===== src/rtl/inst_fetch_ctrl.sv =====
// Instruction fetch sequencer: owns the PC, drives inst_rom, buffers fetched words in a
// 2-entry queue for decode. Optional out-of-range fetch check via `IFETCH_BOUND_CHECK_EN.
module inst_fetch_ctrl #(
    parameter int unsigned ADDR_WIDTH   = 8,
    parameter logic [31:0] RESET_VECTOR = 32'h0000_0000
) (
    input  logic        clock,
    input  logic        reset,
    output logic [31:0] rom_addr,
    input  logic [31:0] rom_data,
    output logic        inst_valid,
    input  logic        inst_ready,
    output logic [31:0] inst_data,
    output logic [31:0] inst_pc,
    input  logic        redirect_valid,
    input  logic [31:0] redirect_pc,
    input  logic        halt_req,
    output logic        halted,
    output logic        fetch_fault
);

    if (ADDR_WIDTH < 1 || ADDR_WIDTH > 29 || RESET_VECTOR[1:0] != 2'b00) begin : g_bad_params
        $error("inst_fetch_ctrl: ADDR_WIDTH out of range or RESET_VECTOR unaligned");
    end

    logic [31:0] pc_q, pc_d;
    logic [31:0] head_inst_q, head_inst_d, head_pc_q, head_pc_d;
    logic [31:0] tail_inst_q, tail_inst_d, tail_pc_q, tail_pc_d;
    logic [1:0]  count_q, count_d;
    logic        pop, can_fetch, oob, push;

    assign rom_addr   = reset ? RESET_VECTOR : pc_q;
    assign inst_valid = (count_q != 2'd0);
    assign inst_data  = head_inst_q;
    assign inst_pc    = head_pc_q;
    assign halted     = halt_req & (count_q == 2'd0) & ~reset;

`ifdef IFETCH_BOUND_CHECK_EN
    logic fault_q;

    assign oob         = |(pc_q >> (ADDR_WIDTH + 2));
    assign fetch_fault = fault_q;

    always_ff @(posedge clock) begin
        if (reset || redirect_valid) begin
            fault_q <= 1'b0;
        end else if (can_fetch && oob) begin
            fault_q <= 1'b1;
        end
    end
`else
    assign oob         = 1'b0;
    assign fetch_fault = 1'b0;
`endif

    // Redirect suppresses the pop so the head shown that cycle is flushed, not consumed.
    assign pop       = inst_valid & inst_ready & ~redirect_valid;
    assign can_fetch = ~redirect_valid & ~halt_req & ((count_q != 2'd2) | pop);
    assign push      = can_fetch & ~oob;

    always_comb begin
        pc_d        = pc_q;
        head_inst_d = head_inst_q;
        head_pc_d   = head_pc_q;
        tail_inst_d = tail_inst_q;
        tail_pc_d   = tail_pc_q;
        count_d     = count_q;
        if (redirect_valid) begin
            count_d = 2'd0;
            pc_d    = redirect_pc & ~32'h3;
        end else begin
            if (push) begin
                pc_d = pc_q + 32'd4;
            end
            case ({push, pop})
                2'b01: begin
                    if (count_q == 2'd2) begin
                        head_inst_d = tail_inst_q;
                        head_pc_d   = tail_pc_q;
                    end
                    count_d = count_q - 2'd1;
                end
                2'b10: begin
                    if (count_q == 2'd0) begin
                        head_inst_d = rom_data;
                        head_pc_d   = pc_q;
                    end else begin
                        tail_inst_d = rom_data;
                        tail_pc_d   = pc_q;
                    end
                    count_d = count_q + 2'd1;
                end
                2'b11: begin
                    if (count_q == 2'd1) begin
                        head_inst_d = rom_data;
                        head_pc_d   = pc_q;
                    end else begin
                        head_inst_d = tail_inst_q;
                        head_pc_d   = tail_pc_q;
                        tail_inst_d = rom_data;
                        tail_pc_d   = pc_q;
                    end
                end
                default: ;
            endcase
        end
    end

    always_ff @(posedge clock) begin
        if (reset) begin
            pc_q        <= RESET_VECTOR;
            head_inst_q <= '0;
            head_pc_q   <= '0;
            tail_inst_q <= '0;
            tail_pc_q   <= '0;
            count_q     <= '0;
        end else begin
            pc_q        <= pc_d;
            head_inst_q <= head_inst_d;
            head_pc_q   <= head_pc_d;
            tail_inst_q <= tail_inst_d;
            tail_pc_q   <= tail_pc_d;
            count_q     <= count_d;
        end
    end

endmodule


===== config.mk =====
export PLATFORM = ihp-sg13g2
export DESIGN_NAME = inst_fetch_ctrl
export DESIGN_NICKNAME = d
export VERILOG_FILES = /design/src/rtl/inst_fetch_ctrl.sv
export SDC_FILE = /design/constraint.sdc
export NUM_CORES = 1
export LEC_CHECK = 0
export BUFFER_PORTS_ARGS = -buffer_cell sg13g2_buf_2
export CAP_MARGIN = 30
export CORE_UTILIZATION = 56
export CTS_BUF_LIST = sg13g2_buf_2
export CTS_CLUSTER_DIAMETER = 40
export DETAILED_ROUTE_END_ITERATION = 16
export PLACE_DENSITY = 0.79
export SLEW_MARGIN = 15
export SYNTH_ARGS = -nofsm -noshare
export SYNTH_HDL_FRONTEND = slang
export SYNTH_SLANG_ARGS = --single-unit

===== constraint.sdc =====
create_clock -name clock -period 2.3 [get_ports clock]
set_clock_uncertainty 0.1 [all_clocks]
set_input_delay 0.575 -clock clock [delete_from_list [all_inputs] [get_ports clock]]
set_output_delay 0.575 -clock clock [all_outputs]
set_load 0.03 [all_outputs]

Yosys cells after proc, flatten, opt, wreduce, memory -nomap -nowiden
Cells that the tools add are included.

storage, ports and cells
  flip-flop bits (word level) = 162
  output and inout port bits = 99
  logic and storage cells = 57

cells by class
  add/sub/neg operators = 3
  equality and inequality tests = 10
  multiplexer cells = 18
  bitwise logic cells = 10
  reduce and logical (&&, ||, !) cells = 9

operator list
  cell                                                                count
  32-bit 2-to-1 mux                                                   13
  32-bit case mux with 3 select lines                                 2
  32-bit case mux with 2 select lines                                 2
  32-bit by 3-bit adder with 32-bit output, second input constant     1
  2-bit inequality test, second input constant                        5
  4-bit AND reduction                                                 2
  2-bit nonzero test                                                  4
  1-bit bitwise AND                                                   6
  2-bit == test, second input constant                                3
  2-bit by 1-bit == test with 1-bit output, second input constant     2
  2-bit case mux with 2 select lines                                  1
  1-bit inverter                                                      3
  3-bit nonzero test                                                  1
  2-bit by 1-bit adder with 2-bit output, second input constant       1
  2-bit zero test                                                     1
  2-bit OR reduction                                                  1
  2-bit by 1-bit subtractor with 2-bit output, second input constant  1
  1-bit OR                                                            1

Logic depth before layout (Yosys ltp)
Gate-level depths: netlist of the first run.

  word-level depth = 8
  mapped depth = 10
  mapped depth without buffers = 5

Worst setup path before layout of the first run
Ideal clock, no wire load.

  path kind = input port to output port
  from = in reset
  to = out halted
  arrival = 1.291 ns
  path slack = 0.334 ns
  stages = 4
  path buffers = 3
  path through = buf_1 -> buf_1 -> buf_1 -> nor3_1

on the way
  word-level cells in the longest chain between the ends = 2

RTL lines
  item                line  RTL
  start: declaration  8     input logic reset,
  1-bit inverter      36    assign halted = halt_req & (count_q == 2'd0) & ~reset;
  1-bit bitwise AND   36
  end: declaration    18    output logic halted,

No other way between the ends.

Worst setup path after layout of the first run
  from = in reset
  to = out rom_addr[19]

on the way
  word-level cells in the longest chain between the ends = 1

RTL lines
  item               line  RTL
  32-bit 2-to-1 mux  32    assign rom_addr = reset ? RESET_VECTOR : pc_q;
  end: declaration   9     output logic [31:0] rom_addr,

No other way between the ends.

==> run metrics, run 1 <==
status=complete, but fails checks; failing checks=fanout limit; Filler cells=1,434; Clock Tree Buf Depth=3; ant diodes=0; initial antenna violation count=0; Starting DRT DRC Count=480; DRT Pass-1 Iters=5; Mapped Area=between 15,000 and 20,000 um2; vias per cell=approximately 5.7; area of the die=41,000 um2; row cnt=43; worst vdd ir=between 0.007 and 0.008 V; crit-path max FO=8; H-Tree Depth=5; Avg WL per Cell=~24 um; most common cell after layout, fill and taps aside=buf_2; total gr overflow=0; largest net degree at the start of global routing=17; Num CTS Buffers=49; detailed placer's ending HPWL=26,300 um; Lkg Pwr=592 nW; Hold Crit Depth=3; final std cells w/o fill=1,426; area of the multi-input gates=6780 um2; Crit. End Element=output port; Seq cells post-synth=156; post-synthesis cell count=between 1,000 and 1,500; first-pass GRT wire length=53,000 um; final worst-path cycle share=82.5%; IO Port Bufs=160; dpl cells=1,373; nets=1,493; fin. max-slew vios=0; Distinct cells, synth=37; CTS Sinks=156; n_taps=0; cts repair resizes=0; register area share after synthesis=48.6%; design area=18,700 um2; worst skew pair latency=0.45 ns; hold path startpoint=redirect_pc[10]; Syn-to-layout area delta=19.2%; CTS tree=built; Hold Buf Count CTS=0; max-cap violations=0; DR DRC count=0; post-route worst setup slack=0.404 ns; CP Launch Type=input port; Tmin final=about 1.9 ns; cell area power density=294 nW/um2; final hold vios=0; Worst-path clk slew=0.06 ns; critical path class=input port to output port; register area=between 7000 and 8000 um2; hold crit path type=input port to register; Slew headroom=a little over four fifths; starting density of the core=57.9%; setup tns final=0 ns; total power=between 5 and 6 mW; most frequent cells in the layout=buf_2 (226), dfrbpq_1 (156), tiehi (156); Post-synth top flop=dfrbpq_1; Post-CTS Setup Bufs=0; CTS Root Buffer Type=buf_2; routability cong.=about 0.55; worst-margin pin slew=0.416 ns; FMAX=roughly 530 MHz; Detail Route Antenna Nets=0; R2R Path Start=pc_q[3]; FF-to-FF End=pc_q[25]; DR vias=8,103; placed inst area=18,300 um2; dpl ws=0.321 ns; vias in the first global route=about 8,200; Core Area=27,200 um2; RSZ-0062 raised after global routing=no; Critical Path RT=1.62 ns; gr usage total=10.8%; total wire length=around 34,000 um; IO Count=168; reg-to-reg slack, setup=0.42 ns; Mean Syn Cell Area=15.2 um2; fraction of layout cells with a size suffix above 1=16.7%; Die Span X=203 um; die height=203 um; max-fanout violation count=1; Reg2Reg Depth=6; CP Data Arrival Time=1.22 ns; # setup viols final=0; WHS Endpoint=pc_q[10]; YS warnings=1
==> report_power, final <==
| group | internal, mW | switching, mW | total (mW) |
|---|---|---|---|
| sequential | 3.78 | 0.0595 | 3.84 |
| combinational | 0.217 | 0.368 | 0.586 |
| clock | 0.425 | 0.657 | 1.08 |
| total | 4.42 | 1.08 | 5.51 |
==> critical path, cell delays in order <==
cell,delay (ns)
buf_2,0.11
buf_1,0.16
buf_1,0.20
nor2_1,0.06
buf_2,0.12
==> stage by stage <==
step	utilization [%]	hold slack, ns
3_5_place_dp	67.3	0.191
4_1_cts	69.0	0.176
5_1_grt	69.0	0.130
3_3_place_gp	67.3	0.186
6_report	69.0	0.199
2_1_floorplan	-	0.179
==> cell type report <==
cell class	instances	area share, %
Tie cell	161	6.23
Inverter	14	0.416
Clock inverter	4	0.116
Clock buffer	49	2.37
Timing Repair Buffer	307	13.9
Sequential cell	156	40.8
Multi-Input combinational cell	735	36.2
==> cell usage after synthesis (2+ instances only) <==
cell type | instances | area (um2)
dfrbpq_1 | 156 | 7640
nand2_1 | 144 | 1050
a21oi_1 | 95 | 862
nor2_1 | 87 | 631
buf_1 | 85 | 617
o21ai_1 | 81 | 735
nand3_1 | 78 | 708
nor3_1 | 71 | 644
and3_1 | 67 | 851
nor2b_1 | 25 | 227
buf_2 | 24 | 218
inv_1 | 13 | 70.8
nand4_1 | 13 | 142
a22oi_1 | 12 | 130
buf_4 | 10 | 145
nor4_1 | 9 | 98.0
xor2_1 | 7 | 102
and2_1 | 6 | 54.4
buf_8 | 6 | 142
mux2_1 | 6 | 109
nand2b_1 | 6 | 54.4
a221oi_1 | 5 | 72.6
or2_1 | 5 | 45.4
a21o_1 | 3 | 38.1
nor4_2 | 3 | 65.3
xnor2_1 | 3 | 43.5
and4_1 | 2 | 29.0
buf_16 | 2 | 90.7
or4_1 | 2 | 29.0
==> state kept, by name, indices dropped and copies added, names as in the netlist <==
register,flops
inst_data,32
tail_inst_q,32
inst_pc,30
pc_q,30
tail_pc_q,30
count_q,2
==> layer usage <==
layer | share of wire, % | global-route usage (%) | vias up | wire (um)
Metal4 | 3.1 | 0.0432 | 4 | 1030
Metal5 | 0.053 | 0 | - | 18
Metal1 | - | - | 4264 | -
Metal2 | 53 | 27.6 | 3618 | 17700
Metal3 | 44 | 16.9 | 217 | 14900
==> kinds of logic after synthesis <==
family / share of synthesized area (%)
compound gates: 11.7
mux: 0.692
xor+xnor: 0.923
buf+inv: 8.20
simple gates: 29.8
other cells: 0.0923
flops: 48.6
==> worst max path at each step <==
stage | endpoint | cells after the start | startpoint
floorplan | halted | 4 | reset
global placement | pc_q[28] | 8 | halt_req
detailed placement | pc_q[28] | 8 | halt_req
CTS | rom_addr[29] | 5 | reset
global route | pc_q[26] | 6 | pc_q[3]
finish | rom_addr[19] | 5 | reset
No activity file was read; power rests on OpenSTA's default activity.
==> inputs of run 2 (changes only) <==
--- a/config.mk
+++ b/config.mk
@@ -5,13 +5,14 @@
 export SDC_FILE = /design/constraint.sdc
 export NUM_CORES = 1
 export LEC_CHECK = 0
+export ABC_AREA = 1
 export BUFFER_PORTS_ARGS = -buffer_cell sg13g2_buf_2
 export CAP_MARGIN = 30
-export CORE_UTILIZATION = 56
+export CORE_UTILIZATION = 51
 export CTS_BUF_LIST = sg13g2_buf_2
 export CTS_CLUSTER_DIAMETER = 40
 export DETAILED_ROUTE_END_ITERATION = 16
-export PLACE_DENSITY = 0.79
+export PLACE_DENSITY = 0.77
 export SLEW_MARGIN = 15
 export SYNTH_ARGS = -nofsm -noshare
 export SYNTH_HDL_FRONTEND = slang
==> constraint.sdc (replaced) <==
create_clock -name clock -period 1.65 [get_ports clock]
set_clock_uncertainty 0.1 [all_clocks]
set_input_delay 0.4125 -clock clock [delete_from_list [all_inputs] [get_ports clock]]
set_output_delay 0.4125 -clock clock [all_outputs]
set_load 0.03 [all_outputs]
==> run metrics, run 2 <==
status=complete, but fails checks (unchanged); failing checks=fanout limit, setup timing (was fanout limit); critical path's most frequent cell=nor3_2; worst skew pair latency=0.45 ns (about the same); initial antenna violation count=0 (unchanged); CP Data Arrival Time=2.43 ns (was 1.22 ns); Fin Hold WS=0.0668 ns (was 0.199 ns); FF-to-FF End=pc_q[28] (was pc_q[25]); total power=7.76 mW (was 5.51 mW); Slew headroom=89.3% (was 83.4%); total gr overflow=0 (unchanged); Mapped Area=14,100 um2 (was 15,700 um2); Lkg Pwr=614 nW (was 592 nW); most frequent cells in the layout=buf_2 (246), inv_1 (166), tiehi (156) (was buf_2 (226), dfrbpq_1 (156), tiehi (156)); max-fanout violation count=1 (unchanged); Starting DRT DRC Count=433 (was 480); ant diodes=0 (unchanged); final std cells w/o fill=1,425 (was 1,426); most common cell after layout, fill and taps aside=buf_2 (unchanged); Post-synth top flop=dfrbpq_1 (unchanged); n_taps=0 (unchanged); gr usage total=10.1% (was 10.8%); area of the die=40,600 um2 (was 41,000 um2); synth cell count leaders=inv_1 (167), dfrbpq_1 (156), a21oi_1 (155) (was dfrbpq_1 (156), nand2_1 (144), a21oi_1 (95)); Tmin final=2.21 ns; IO Count=168 (unchanged); CTS Root Buffer Type=buf_2 (unchanged); xor and xnor area share after synthesis=0.410% (was 0.923%); hold path startpoint=rom_data[15] (was redirect_pc[10]); dpl ws=-0.506 ns (was 0.321 ns); first-pass GRT wire length=48,300 um (was 53,000 um); final hold vios=0 (unchanged); CTS Sinks=156 (unchanged); Slowest-stage cell, CP=dfrbpq_2 (was buf_1); vias in the first global route=7,796 (was 8,201); max-cap violations=0 (unchanged); DRT Pass-1 Iters=4 (was 5); DRT Metal2 WL=16,600 um (was 17,700 um); fraction of layout cells with a size suffix above 1=22.1% (was 16.7%); Metal4 routed WL=775 um (was 1030 um); YS warnings=1 (unchanged); top-count cell post-synth=inv_1 (was dfrbpq_1); routability cong.=0.544 (was 0.547); post-synthesis cell count=931 (was 1,034); detailed placer's ending HPWL=24,100 um (was 26,300 um); share of the synthesized area in the top cell type=54.0% (was 48.6%); delay of the slowest critical-path stage=0.20 ns (about the same); Reg2Reg Depth=17 (was 6); DR DRC count=0 (unchanged); Worst-path clk slew=0.07 ns (was 0.06 ns); nets=1,490 (was 1,493); Critical Path RT=1.87 ns (was 1.62 ns); Distinct cells, synth=26 (was 37); FMAX=452 MHz; Crit. End Element=register (was output port); Num CTS Buffers=49 (unchanged); worst-margin pin slew=0.269 ns (was 0.416 ns); starting density of the core=52.4% (was 57.9%); register area share after synthesis=54.0% (was 48.6%); largest net degree at the start of global routing=17 (unchanged); Syn-to-layout area delta=32.2% (was 19.2%); area leader, netlist=dfrbpq_1 (unchanged); total wire length=31,300 um (was 33,700 um); CTS tree=built (unchanged); post-synthesis mux area share=0% (was 0.692%); post-route worst setup slack=-0.562 ns (was 0.404 ns); Simple-Gate Fraction of Synth Area=11.4% (was 29.8%); CP Launch Type=register (was input port); worst vdd ir=0.00551 V (was 0.00720 V); Hold Crit Depth=3 (unchanged); die height=202 um (was 203 um); WHS Endpoint=inst_data[15] (was pc_q[10]); Seq cells post-synth=156 (unchanged); Die Span X=202 um (was 203 um); vias per cell=5.36 (was 5.68); Avg WL per Cell=22.0 um (was 23.6 um); Mean Syn Cell Area=15.2 um2 (about the same); RSZ-0062 raised after global routing=yes (was no); # setup viols final=15 (was 0); fin. max-slew vios=0 (unchanged); IO Port Bufs=160 (unchanged); final worst-path cycle share=134%; row cnt=43 (unchanged); main combinational cell family by area after synthesis=compound AO/OA/AOI/OAI gates (was simple AND/OR/NAND/NOR gates); dpl cells=1,347 (was 1,373); Core Area=27,000 um2 (was 27,200 um2); worst path cell trace=inv_2 > nor3_2 > nand4_1 > nor3_2 > nand4_1 > buf_2 > nor3_2 > nand4_1 > nor3_2 > nand3_1 > nor3_2 > nand3_1 > buf_1 > nand2b_1 > nand2_1 > nand3_1 > a21oi_1 (was buf_2 > buf_1 > buf_1 > nor2_1 > buf_2); R2R Path Start=pc_q[4] (was pc_q[3]); post-synthesis compound-gate area fraction=23.5% (was 11.7%); hold crit path type=input port to register (unchanged); Detail Route Antenna Nets=0 (unchanged); Clock Tree Buf Depth=3 (unchanged); Util after Layout=69.2% (was 69.0%); H-Tree Depth=5 (unchanged); cell area power density=415 nW/um2 (was 294 nW/um2); cells taking the most area after synthesis=dfrbpq_1 (54%), a21oi_1 (9.9%), a221oi_1 (6.5%), inv_1 (6.4%), o21ai_1 (5.5%) (was dfrbpq_1 (49%), nand2_1 (6.6%), a21oi_1 (5.5%), and3_1 (5.4%), o21ai_1 (4.7%)); crit-path max FO=3 (was 8); reg-to-reg slack, setup=-0.56 ns (was 0.42 ns); DR vias=7,637 (was 8,103); critical path class=register to register (was input port to output port); Metal3 Routed Length=14,000 um (was 14,900 um)
## run 2: cell types whose count changed after synthesis, sizes merged, moves of 47 or more
cell    delta
inv      +155
and3      -65
a21oi     +61
nand3     -59
nor3      -59
a221oi    +58
buf       -49
nand2     -47
## run 2: what timing repair did
| item | CTS | global route |
|---|---|---|
| hold endpoints to repair | 0 | 8 |
| cloned | 0 | 0 |
| pin swaps | 0 | 4 |
| hold buffers | 0 | 8 |
| gates resized for setup | 5 | 31 |
| setup buffers | 22 | 9 |
| endpoints found under the setup margin | 15 | 33 |
## run 2: kinds of logic after synthesis
family          count (synthesis)
compound gates                324
flops                         156
other cells                     2
simple gates                  198
buf+inv                       247
xor+xnor                        4
## run 2: how the worst max path moves through the flow
stage / slack, ns / end / startpoint / depth (start not counted)
2_1_floorplan: -0.76 / pc_q[30] / pc_q[2] / 16
3_3_place_gp: -0.48 / pc_q[29] / pc_q[3] / 18
3_5_place_dp: -0.51 / pc_q[28] / pc_q[3] / 17
4_1_cts: -0.51 / pc_q[28] / pc_q[4] / 17
5_1_grt: -0.75 / pc_q[31] / pc_q[4] / 17
6_report: -0.56 / pc_q[28] / pc_q[4] / 17
## run 2: power breakdown
group          switching, mW  internal (mW)
combinational          0.548          0.333
sequential            0.0656           5.28
clock                  0.916          0.616
total                   1.53           6.23
## run 2: per-layer routing
layer / global-route usage (%) / vias up / part of all wire, %
Metal2: 24.8 / 3423 / 53
Metal4: 0.188 / 0 / 2.5
Metal3: 16.4 / 151 / 45
Metal5: 0 / - / 0
Metal1: - / 4063 / -
## run 2: layout make-up
| type | instances | area (um2) |
|---|---|---|
| inverter | 169 | 933 |
| fill | 1341 | 8300 |
| clock inverter | 4 | 21.8 |
| clock buffer | 51 | 463 |
| timing repair buffer | 358 | 3400 |
| sequential | 156 | 7650 |
| multi-input combinational | 526 | 5050 |
| tie | 161 | 1170 |
## run 2: critical path: cells and delay by family, from the launching register on
family | cells | cell delay [ns]
AOI/OAI and AO/OA | 1 | 0.08
DFF | 1 | 0.20
buffers and inverters | 3 | 0.26
and+or+nand+nor | 13 | 1.45
## run 2: stage by stage
| step | cell area (um2) | TNS (ns) |
|---|---|---|
| detailed placement | 17900 | -3.95 |
| global route | 18700 | -7.44 |
| global placement | 17900 | -3.57 |
| floorplan | 15300 | -5.60 |
| CTS | 18500 | -5.21 |
| finish | 18700 | -5.09 |
==> inputs of run 3 (changes only) <==
--- a/config.mk
+++ b/config.mk
@@ -6,13 +6,14 @@
 export NUM_CORES = 1
 export LEC_CHECK = 0
 export ABC_AREA = 1
-export BUFFER_PORTS_ARGS = -buffer_cell sg13g2_buf_2
 export CAP_MARGIN = 30
-export CORE_UTILIZATION = 51
+export CORE_MARGIN = 22
+export CORE_UTILIZATION = 31
 export CTS_BUF_LIST = sg13g2_buf_2
 export CTS_CLUSTER_DIAMETER = 40
 export DETAILED_ROUTE_END_ITERATION = 16
-export PLACE_DENSITY = 0.77
+export DONT_BUFFER_PORTS = 1
+export PLACE_DENSITY = 0.46
 export SLEW_MARGIN = 15
 export SYNTH_ARGS = -nofsm -noshare
 export SYNTH_HDL_FRONTEND = slang
==> run metrics, run 3 (synthesized netlist as in run 2, its figures left out) <==
status=complete, but fails checks (unchanged); failing checks=hold timing, fanout limit, setup timing (was fanout limit, setup timing); first-pass GRT wire length=50,100 um (was 48,300 um); cell area power density=433 nW/um2 (was 415 nW/um2); hold path startpoint=reset (was rom_data[15]); Starting DRT DRC Count=240 (was 433); detailed placer's ending HPWL=24,600 um (was 24,100 um); vias per cell=5.39 (was 5.36); worst vdd ir=0.00820 V (was 0.00551 V); Die Span X=258 um (was 202 um); max-cap violations=0 (unchanged); final hold vios=1 (was 0); die height=258 um (was 202 um); area of the die=66,400 um2 (was 40,600 um2); Filler cells=2,905 (was 1,341); Slew headroom=69.5% (was 89.3%); critical path class=register to register (unchanged); worst-margin pin slew=0.766 ns (was 0.269 ns); CTS Sinks=156 (unchanged); CTS tree=built (unchanged); R2R Path Start=pc_q[5] (was pc_q[4]); Avg WL per Cell=26.0 um (was 22.0 um); Worst Setup SP=pc_q[5] (was pc_q[4]); Num CTS Buffers=49 (unchanged); CP Launch Type=register (unchanged); area of the multi-input gates=5040 um2 (was 5050 um2); Switching Fraction=19.9% (was 19.7%); sw power=1.53 mW (about the same); DR DRC count=0 (unchanged); P_int=6.16 mW (was 6.23 mW); ant diodes=0 (unchanged); Critical Path RT=1.86 ns (was 1.87 ns); nets=1,361 (was 1,490); Flop pwr share=70.8% (was 68.9%); n_taps=0 (unchanged); total wire length=33,700 um (was 31,300 um); DRT Pass-1 Iters=4 (unchanged); # setup viols final=17 (was 15); gr usage total=6.63% (was 10.1%); Fin Hold WS=-0.0398 ns (was 0.0668 ns); Detail Route Antenna Nets=0 (unchanged); fin. max-slew vios=0 (unchanged); fraction of layout cells with a size suffix above 1=10.6% (was 22.1%); max-fanout violation count=3 (was 1); FMAX=442 MHz (was 452 MHz); register area=7650 um2 (about the same); IO Port Bufs=0 (was 160); row cnt=56 (was 43); H-Tree Depth=5 (unchanged); IO Count=168 (unchanged); Crit. End Element=register (unchanged); worst skew pair latency=0.43 ns (was 0.45 ns); initial antenna violation count=1 (was 0); total gr overflow=0 (unchanged); largest net degree at the start of global routing=120 (was 17); routability cong.=0.528 (was 0.544); most frequent cells in the layout=inv_1 (166), tiehi (156), a21oi_1 (154) (was buf_2 (246), inv_1 (166), tiehi (156)); CP Data Arrival Time=2.48 ns (was 2.43 ns); DR vias=6,981 (was 7,637); starting density of the core=31.4% (was 52.4%); Clock Tree Buf Depth=3 (unchanged); Lkg Pwr=1770 nW (was 614 nW); Clock Power Share=20.5% (was 19.7%); Tmin final=2.26 ns (was 2.21 ns); dpl ws=-0.602 ns (was -0.506 ns); most common cell after layout, fill and taps aside=inv_1 (was buf_2); Gate power share=8.7% (was 11.3%); CTS Root Buffer Type=buf_2 (unchanged); crit-path max FO=3 (unchanged); final worst-path cycle share=137% (was 134%); RSZ-0062 raised after global routing=yes (unchanged); vias in the first global route=7,288 (was 7,796); Syn-to-layout area delta=25.6% (was 32.2%); Worst-path clk slew=0.07 ns (about the same); post-route worst setup slack=-0.611 ns (was -0.562 ns); Core Area=45,100 um2 (was 27,000 um2); hold crit path type=input port to register (unchanged)
## run 3: final cells by class
cell class	instances	share of cell area [%]
repair buffers	229	14.0
flip-flops and latches	156	43.0
clock inverters	4	0.123
tie cells	161	6.58
multi-input cells	526	28.4
clock buffers	51	2.60
inverters	169	5.25
## run 3: power by group through the flow
stage / logic, mW / registers (mW) / clock network (mW)
after global placement: 0.534 / 5.56 / 0
after floorplan: 0.386 / 5.51 / 0
final: 0.669 / 5.46 / 1.58
after detailed placement: 0.533 / 5.56 / 0
after global routing: 0.757 / 5.46 / 1.81
after CTS: 0.601 / 5.46 / 1.64
## run 3: worst paths after layout
kind | end | slack, ns | depth (start not counted)
worst max-delay path | pc_q[31] | -0.61 | 19
worst min-delay path | inst_data[3] | -0.04 | 1
worst max register to register | pc_q[31] | -0.61 | 19
worst min register to register | tail_inst_q[8] | 0.19 | 2
## run 3: worst max-delay path, stage by stage, from the launching register on
cell	delay (ns)
dfrbpq_1	0.20
inv_2	0.04
nor3_2	0.10
nand4_1	0.16
nor3_2	0.12
nand4_1	0.11
buf_2	0.11
nor3_2	0.09
nand4_1	0.10
buf_2	0.10
nor3_2	0.09
nand3_1	0.12
nor3_2	0.11
nand3_1	0.11
buf_2	0.11
nor3_2	0.10
buf_1	0.10
nand3_1	0.06
nand3_1	0.05
a21oi_1	0.06
## run 3: per-stage QoR
step                cells  setup TNS, ns  utilization [%]  instance area (um2)  power (mW)
finish               1296          -5.33             39.4                17800        7.70
global route         1296         -10.63             39.4                17800        8.03
CTS                  1277          -7.09             38.4                17300        7.70
detailed placement   1161          -4.96             35.6                16100        6.09
global placement     1161          -4.58             35.6                16100        6.09
floorplan            1090          -5.60                -                15300        5.90
## run 3: routing by layer
| layer | GRT usage, % | wire length, um | vias to the layer above |
|---|---|---|---|
| Metal3 | 12.2 | 17100 | 35 |
| Metal5 | 0 | 14 | - |
| Metal2 | 14.5 | 16400 | 3135 |
| Metal4 | 0 | 92 | 2 |
| Metal1 | - | - | 3809 |
## run 3: timing repair
item / in CTS / in global routing
setup buffers: 26 / 10
hold buffers: 35 / 25
pin swaps: 3 / 17
endpoints found under the hold margin: 101 / 59
resized for setup: 9 / 23
endpoints found under the setup margin: 21 / 56
